===== src/rtl/out2in_rr_arbiter_if.sv =====
// Handshake bundle between the two PipeOut sources, the PipeIn sink and the
// round-robin arbiter. The arbiter uses the master modport; the environment uses slave.
interface out2in_rr_arbiter_if #(
  parameter int width = 32
);
  logic [width-1:0] in0_first;
  logic             in0_first__RDY;
  logic             in0_deq__RDY;
  logic             in0_deq__ENA;
  logic [width-1:0] in1_first;
  logic             in1_first__RDY;
  logic             in1_deq__RDY;
  logic             in1_deq__ENA;
  logic             out_enq__RDY;
  logic             out_enq__ENA;
  logic [width-1:0] out_enq_v;
  logic             grant_valid;
  logic             grant_idx;

  modport master (
    input  in0_first, in0_first__RDY, in0_deq__RDY,
    input  in1_first, in1_first__RDY, in1_deq__RDY,
    input  out_enq__RDY,
    output in0_deq__ENA, in1_deq__ENA, out_enq__ENA, out_enq_v,
    output grant_valid, grant_idx
  );

  modport slave (
    output in0_first, in0_first__RDY, in0_deq__RDY,
    output in1_first, in1_first__RDY, in1_deq__RDY,
    output out_enq__RDY,
    input  in0_deq__ENA, in1_deq__ENA, out_enq__ENA, out_enq_v,
    input  grant_valid, grant_idx
  );
endinterface


===== src/rtl/out2in_rr_arbiter.sv =====
// Two-source round-robin burst arbiter feeding one sink through a 1-entry
// registered output buffer; re-arbitrates after MAX_BURST beats or when the granted source runs dry.
module out2in_rr_arbiter #(
  parameter int width     = 32,
  parameter int MAX_BURST = 4
) (
  input  logic                CLK,
  input  logic                RST,
  out2in_rr_arbiter_if.master bus
);
  localparam int CW = $clog2(MAX_BURST + 1);

  typedef enum logic {IDLE, BURST} state_t;

  state_t           state_q, state_d;
  logic [CW-1:0]    cnt_q, cnt_d;
  logic             last_q, last_d;
  logic             grant_idx_q, grant_idx_d;
  logic             obuf_valid_q, obuf_valid_d;
  logic [width-1:0] obuf_data_q, obuf_data_d;

  logic          v0, v1, vg, winner, accept, out_ena, take, sel;
  logic [CW-1:0] cnt_inc;

  // State register
  always_ff @(posedge CLK or posedge RST) begin
    if (RST) begin
      state_q      <= IDLE;
      cnt_q        <= '0;
      last_q       <= 1'b1;
      grant_idx_q  <= 1'b0;
      obuf_valid_q <= 1'b0;
      obuf_data_q  <= '0;
    end else begin
      state_q      <= state_d;
      cnt_q        <= cnt_d;
      last_q       <= last_d;
      grant_idx_q  <= grant_idx_d;
      obuf_valid_q <= obuf_valid_d;
      obuf_data_q  <= obuf_data_d;
    end
  end

  // Output / handshake decode
  always_comb begin
    v0      = bus.in0_first__RDY && bus.in0_deq__RDY;
    v1      = bus.in1_first__RDY && bus.in1_deq__RDY;
    vg      = grant_idx_q ? v1 : v0;
    out_ena = obuf_valid_q && bus.out_enq__RDY && !RST;
    accept  = !obuf_valid_q || out_ena;
    winner  = (v0 && v1) ? !last_q : v1;
    sel     = grant_idx_q;
    take    = 1'b0;
    case (state_q)
      IDLE: begin
        sel  = winner;
        take = (v0 || v1) && accept;
      end
      BURST: begin
        sel  = grant_idx_q;
        take = vg && accept;
      end
      default: ;
    endcase
  end

  assign bus.in0_deq__ENA = take && !sel && !RST;
  assign bus.in1_deq__ENA = take && sel && !RST;
  assign bus.out_enq__ENA = out_ena;
  assign bus.out_enq_v    = obuf_data_q;
  assign bus.grant_valid  = (state_q == BURST) && !RST;
  assign bus.grant_idx    = grant_idx_q;

  // Next-state and buffer update
  always_comb begin
    state_d      = state_q;
    cnt_d        = cnt_q;
    last_d       = last_q;
    grant_idx_d  = grant_idx_q;
    cnt_inc      = cnt_q + CW'(1);
    obuf_valid_d = take || (obuf_valid_q && !out_ena);
    obuf_data_d  = take ? (sel ? bus.in1_first : bus.in0_first) : obuf_data_q;
    case (state_q)
      IDLE: begin
        if (take) begin
          cnt_d       = CW'(1);
          grant_idx_d = sel;
          if (MAX_BURST == 1) last_d = sel;
          else                state_d = BURST;
        end
      end
      BURST: begin
        if (!vg) begin
          state_d = IDLE;
          last_d  = grant_idx_q;
        end else if (take) begin
          cnt_d = cnt_inc;
          if (cnt_inc == CW'(MAX_BURST)) begin
            state_d = IDLE;
            last_d  = grant_idx_q;
          end
        end
      end
      default: state_d = IDLE;
    endcase
  end
endmodule


===== src/flat_wrapper.sv =====
// flat-port wrapper written by rule: the top's interface ports become plain ports
module out2in_rr_arbiter_flat 
#(
  parameter int width     = 32,
  parameter int MAX_BURST = 4
)
  (CLK, RST, bus_in0_first, bus_in0_first__RDY, bus_in0_deq__RDY, bus_in1_first, bus_in1_first__RDY, bus_in1_deq__RDY, bus_out_enq__RDY, bus_in0_deq__ENA, bus_in1_deq__ENA, bus_out_enq__ENA, bus_out_enq_v, bus_grant_valid, bus_grant_idx);
  out2in_rr_arbiter_if #(.width(width)) bus_i ();
  input  logic CLK;
  input  logic RST;
  input wire logic [$bits(bus_i.in0_first)-1:0] bus_in0_first;
  input wire logic [$bits(bus_i.in0_first__RDY)-1:0] bus_in0_first__RDY;
  input wire logic [$bits(bus_i.in0_deq__RDY)-1:0] bus_in0_deq__RDY;
  input wire logic [$bits(bus_i.in1_first)-1:0] bus_in1_first;
  input wire logic [$bits(bus_i.in1_first__RDY)-1:0] bus_in1_first__RDY;
  input wire logic [$bits(bus_i.in1_deq__RDY)-1:0] bus_in1_deq__RDY;
  input wire logic [$bits(bus_i.out_enq__RDY)-1:0] bus_out_enq__RDY;
  output wire logic [$bits(bus_i.in0_deq__ENA)-1:0] bus_in0_deq__ENA;
  output wire logic [$bits(bus_i.in1_deq__ENA)-1:0] bus_in1_deq__ENA;
  output wire logic [$bits(bus_i.out_enq__ENA)-1:0] bus_out_enq__ENA;
  output wire logic [$bits(bus_i.out_enq_v)-1:0] bus_out_enq_v;
  output wire logic [$bits(bus_i.grant_valid)-1:0] bus_grant_valid;
  output wire logic [$bits(bus_i.grant_idx)-1:0] bus_grant_idx;
  assign bus_i.in0_first = bus_in0_first;
  assign bus_i.in0_first__RDY = bus_in0_first__RDY;
  assign bus_i.in0_deq__RDY = bus_in0_deq__RDY;
  assign bus_i.in1_first = bus_in1_first;
  assign bus_i.in1_first__RDY = bus_in1_first__RDY;
  assign bus_i.in1_deq__RDY = bus_in1_deq__RDY;
  assign bus_i.out_enq__RDY = bus_out_enq__RDY;
  assign bus_in0_deq__ENA = bus_i.in0_deq__ENA;
  assign bus_in1_deq__ENA = bus_i.in1_deq__ENA;
  assign bus_out_enq__ENA = bus_i.out_enq__ENA;
  assign bus_out_enq_v = bus_i.out_enq_v;
  assign bus_grant_valid = bus_i.grant_valid;
  assign bus_grant_idx = bus_i.grant_idx;
  out2in_rr_arbiter #(.width(width), .MAX_BURST(MAX_BURST)) u_core (.CLK(CLK), .RST(RST), .bus(bus_i));
endmodule

===== config.mk =====
export PLATFORM = asap7
export DESIGN_NAME = out2in_rr_arbiter_flat
export DESIGN_NICKNAME = d
export VERILOG_FILES = /design/src/rtl/out2in_rr_arbiter_if.sv /design/src/rtl/out2in_rr_arbiter.sv /design/src/flat_wrapper.sv
export SDC_FILE = /design/constraint.sdc
export NUM_CORES = 1
export LEC_CHECK = 0
export ABC_AREA = 1
export BUFFER_PORTS_ARGS = -buffer_cell BUFx4_ASAP7_75t_R
export CAP_MARGIN = 15
export CORE_MARGIN = 1
export CORE_UTILIZATION = 45
export CORNER = BC
export DETAILED_ROUTE_END_ITERATION = 8
export HOLD_SLACK_MARGIN = 10.0
export PLACE_DENSITY = 0.74
export SLEW_MARGIN = 20
export SYNTH_ARGS = -nofsm -noshare
export SYNTH_HDL_FRONTEND = slang
export SYNTH_SLANG_ARGS = --single-unit

===== constraint.sdc =====
# times in ps, capacitances in fF
create_clock -name CLK -period 245 [get_ports CLK]
set_input_delay 0 -clock CLK [delete_from_list [all_inputs] [get_ports CLK]]
set_output_delay 0 -clock CLK [all_outputs]
set_load 1 [all_outputs]

==> flow_metrics.tcl <==
set metrics [dict create \
    synth_common_cells "INVx1 (72), DFFASRHQNx1 (39), AOI21x1 (38), NOR2x1 (38), NAND2x1 (37)" \
    yosysWarnings 1 \
    drtIter0Drc 58 \
    grt_max_degree 72 \
    dp_slack_ps 43.4 \
    end_kind "output port" \
    synth_cell_types 23 \
    cts_tree "built" \
    busiest_layer "M2" \
    vias_per_cell 5.25 \
    gr-usage-m2_pct 18.0 \
    wl_m3_um 470 \
    pin_count 108 \
    setup_violations 5 \
    clk_pin_slew_ps 29 \
    fmax_mhz 3660 \
    grt_pass1_wl_um 1350 \
    ant_nets 0 \
    cap_violations 0 \
    antenna_cells 0 \
    netlist.area_leader.share_pct 39.1 \
    m2_length_um 321 \
    initial_core_util_pct 46.5 \
    synth.ff_latch_count 39 \
    area_delta_synth_final_pct 69.6 \
    final_hold_viol_count 0 \
    hp-class "input pin to register" \
    leakagePower_nw 34.9 \
    slew-limit-headroom_pct 57.5 \
    synthFlopType "DFFASRHQNx1" \
    cts_resized 0 \
    regArea_um2 14.8 \
    drc 0 \
    worstSetupPathType "register to output port" \
    worstMarginPinSlew_ps 136 \
    grt_use_m3_pct 16.2 \
    critPathRequiredTime_ps 245 \
    drt_first_pass_iters 3 \
    skew_ps 3.95 \
    wl_m4_um 81 \
    fp.dieH_um 11.2 \
    post-route-period-util_pct 111 \
    crit_arrival_ps 273 \
    die_area_um2 125 \
    gr-usage-m4_pct 3.02 \
    io_buffer_count 107 \
    nNetsFinal 682 \
    fin_hold_ws_ps 9.28 \
    cts_buffers 5 \
    wl_per_cell_um 1.35 \
    placed_area_um2 50.9 \
    synth.top_cells.by_area "DFFASRHQNx1 (39%), AOI21x1 (12%), OAI21x1 (11%)" \
    rows 33 \
    final_area_um2 64.1 \
    layout_setup_ws_ps -28.0 \
    clock_path_buffers 2 \
    synthCells 301 \
    p_total_mw 1.65 \
    irDropWorstVdd_uv 7250 \
    chipWidth_um 11.2 \
    worstSkewPairLatency_ps 40 \
    critPathLaunchType "register" \
    violations "setup timing" \
    status "finished with violations" \
    synth.most_common_cell "INVx1" \
    drive_gt1_share_pct 48.7 \
    finalCriticalPeriod_ps 273 \
    fillers 401 \
    cts.htree.levels 2 \
    cts_sinks 39 \
    cts-root-buf "BUFx2" \
    grt_pass1_vias 3262 \
    powerDensity_mw_per_mm2 25700 \
    dr_total_vias 3560 \
    dp_hpwl_um 552 \
    slew_viol_final 0 \
    place_congestion 0.517 \
    overflow 0 \
    seq_area_frac_synth_pct 39.1 \
    async_flop_share_pct 100 \
    synth_area_um2 37.8 \
    crit_fanout 71 \
    multi_input_area_um2 17.1 \
    grt_use_total_pct 8.16 \
    fp.coreArea_um2 81.3 \
    yosysTopAreaCell "DFFASRHQNx1" \
    avgSynthCellArea_um2 0.126 \
    wl_um 914 \
]
## layout by cell type (no fill, tap or decap), types with 2 or more instances in the layout
cell,n
INVx2,3
AND3x1,5
BUFx4,107
NOR2x1,38
OAI21x1,36
INVx3,3
AO21x1,6
BUFx3,3
NAND2x1,37
INVx1,72
DFFASRHQNx1,39
AOI21x1,38
BUFx24,2
BUFx2,174
OA21x2,2
TIEHIx1,39
## sequential cells by signal (all words and copies together), names as in the netlist
| signal | flops |
|---|---|
| u_core.bus.grant_idx | 1 |
| u_core.bus.out_enq_v | 32 |
| u_core.obuf_valid_q | 1 |
| u_core.last_q | 1 |
| u_core.cnt_q | 3 |
| u_core.state_q | 1 |
## logic make-up after synthesis
| kind of cell | share of synthesized area (%) |
|---|---|
| flip-flops | 39.1 |
| AND/OR/NAND/NOR | 20.2 |
| buffers and inverters | 15.4 |
| AO/OA/AOI/OAI | 25.2 |
| other | 0.116 |
## final timing paths
path	cells after the start	start	slack, ps	endpoint
setup / recovery	7	u_core.bus.grant_idx	-28	bus_in1_deq__ENA
hold / removal	7	bus_in1_first[29]	9	u_core.bus.out_enq_v[29]
setup reg to reg	8	u_core.bus.grant_idx	-2	u_core.bus.out_enq_v[19]
hold reg to reg	3	u_core.last_q	53	u_core.last_q
max in group asynchronous	5	RST	181	u_core.last_q
min in group asynchronous	5	RST	14	u_core.obuf_valid_q
## worst max-delay path, stage by stage (launching register included)
cell and delay, ps:
DFFASRHQNx1 63, AOI21x1 18, INVx2 10, NAND2x2 8, AOI21x1 15, BUFx24 25, AND3x1 33, BUFx4 18
## through the flow
| step | TNS, ps | cells | utilization, % |
|---|---|---|---|
| 6_report | -58.6 | 678 | 78.8 |
| 5_1_grt | -44.4 | 678 | 78.8 |
| 4_1_cts | 0 | 611 | 72.7 |
| 3_5_place_dp | 0 | 499 | 62.6 |
| 3_3_place_gp | 0 | 499 | 62.6 |
| 2_1_floorplan | 0 | 339 | - |
## per-layer routing
layer	part of all wire, %	vias up
M7	0	-
M6	0	0
M5	4.4	0
M4	8.9	56
M3	51	201
M2	35	1822
M1	-	1481
## power by group
part	internal (mW)	switching, mW	leakage [nW]	total (mW)
Sequential	0.413	0.0456	4.74	0.459
Clock	0.0352	0.0869	0.381	0.122
Combinational	0.560	0.504	29.8	1.06
Total	1.01	0.637	34.9	1.65
## cell type report
cell class / instances / area share (%)
Sequential cell: 39 / 23.1
Tap cell: 66 / 3.00
Multi-Input combinational cell: 168 / 26.8
Timing Repair Buffer: 282 / 38.3
Clock buffer: 5 / 0.569
Inverter: 76 / 5.30
Tie cell: 39 / 2.66
Clock inverter: 3 / 0.364
## repair_timing
action / in CTS / in global routing
endpoints found under the setup margin: 0 / 4
endpoints found under the hold margin: 74 / 71
setup buffers: 0 / 2
hold buffers: 104 / 65
(Power assumes the default switching activity.)
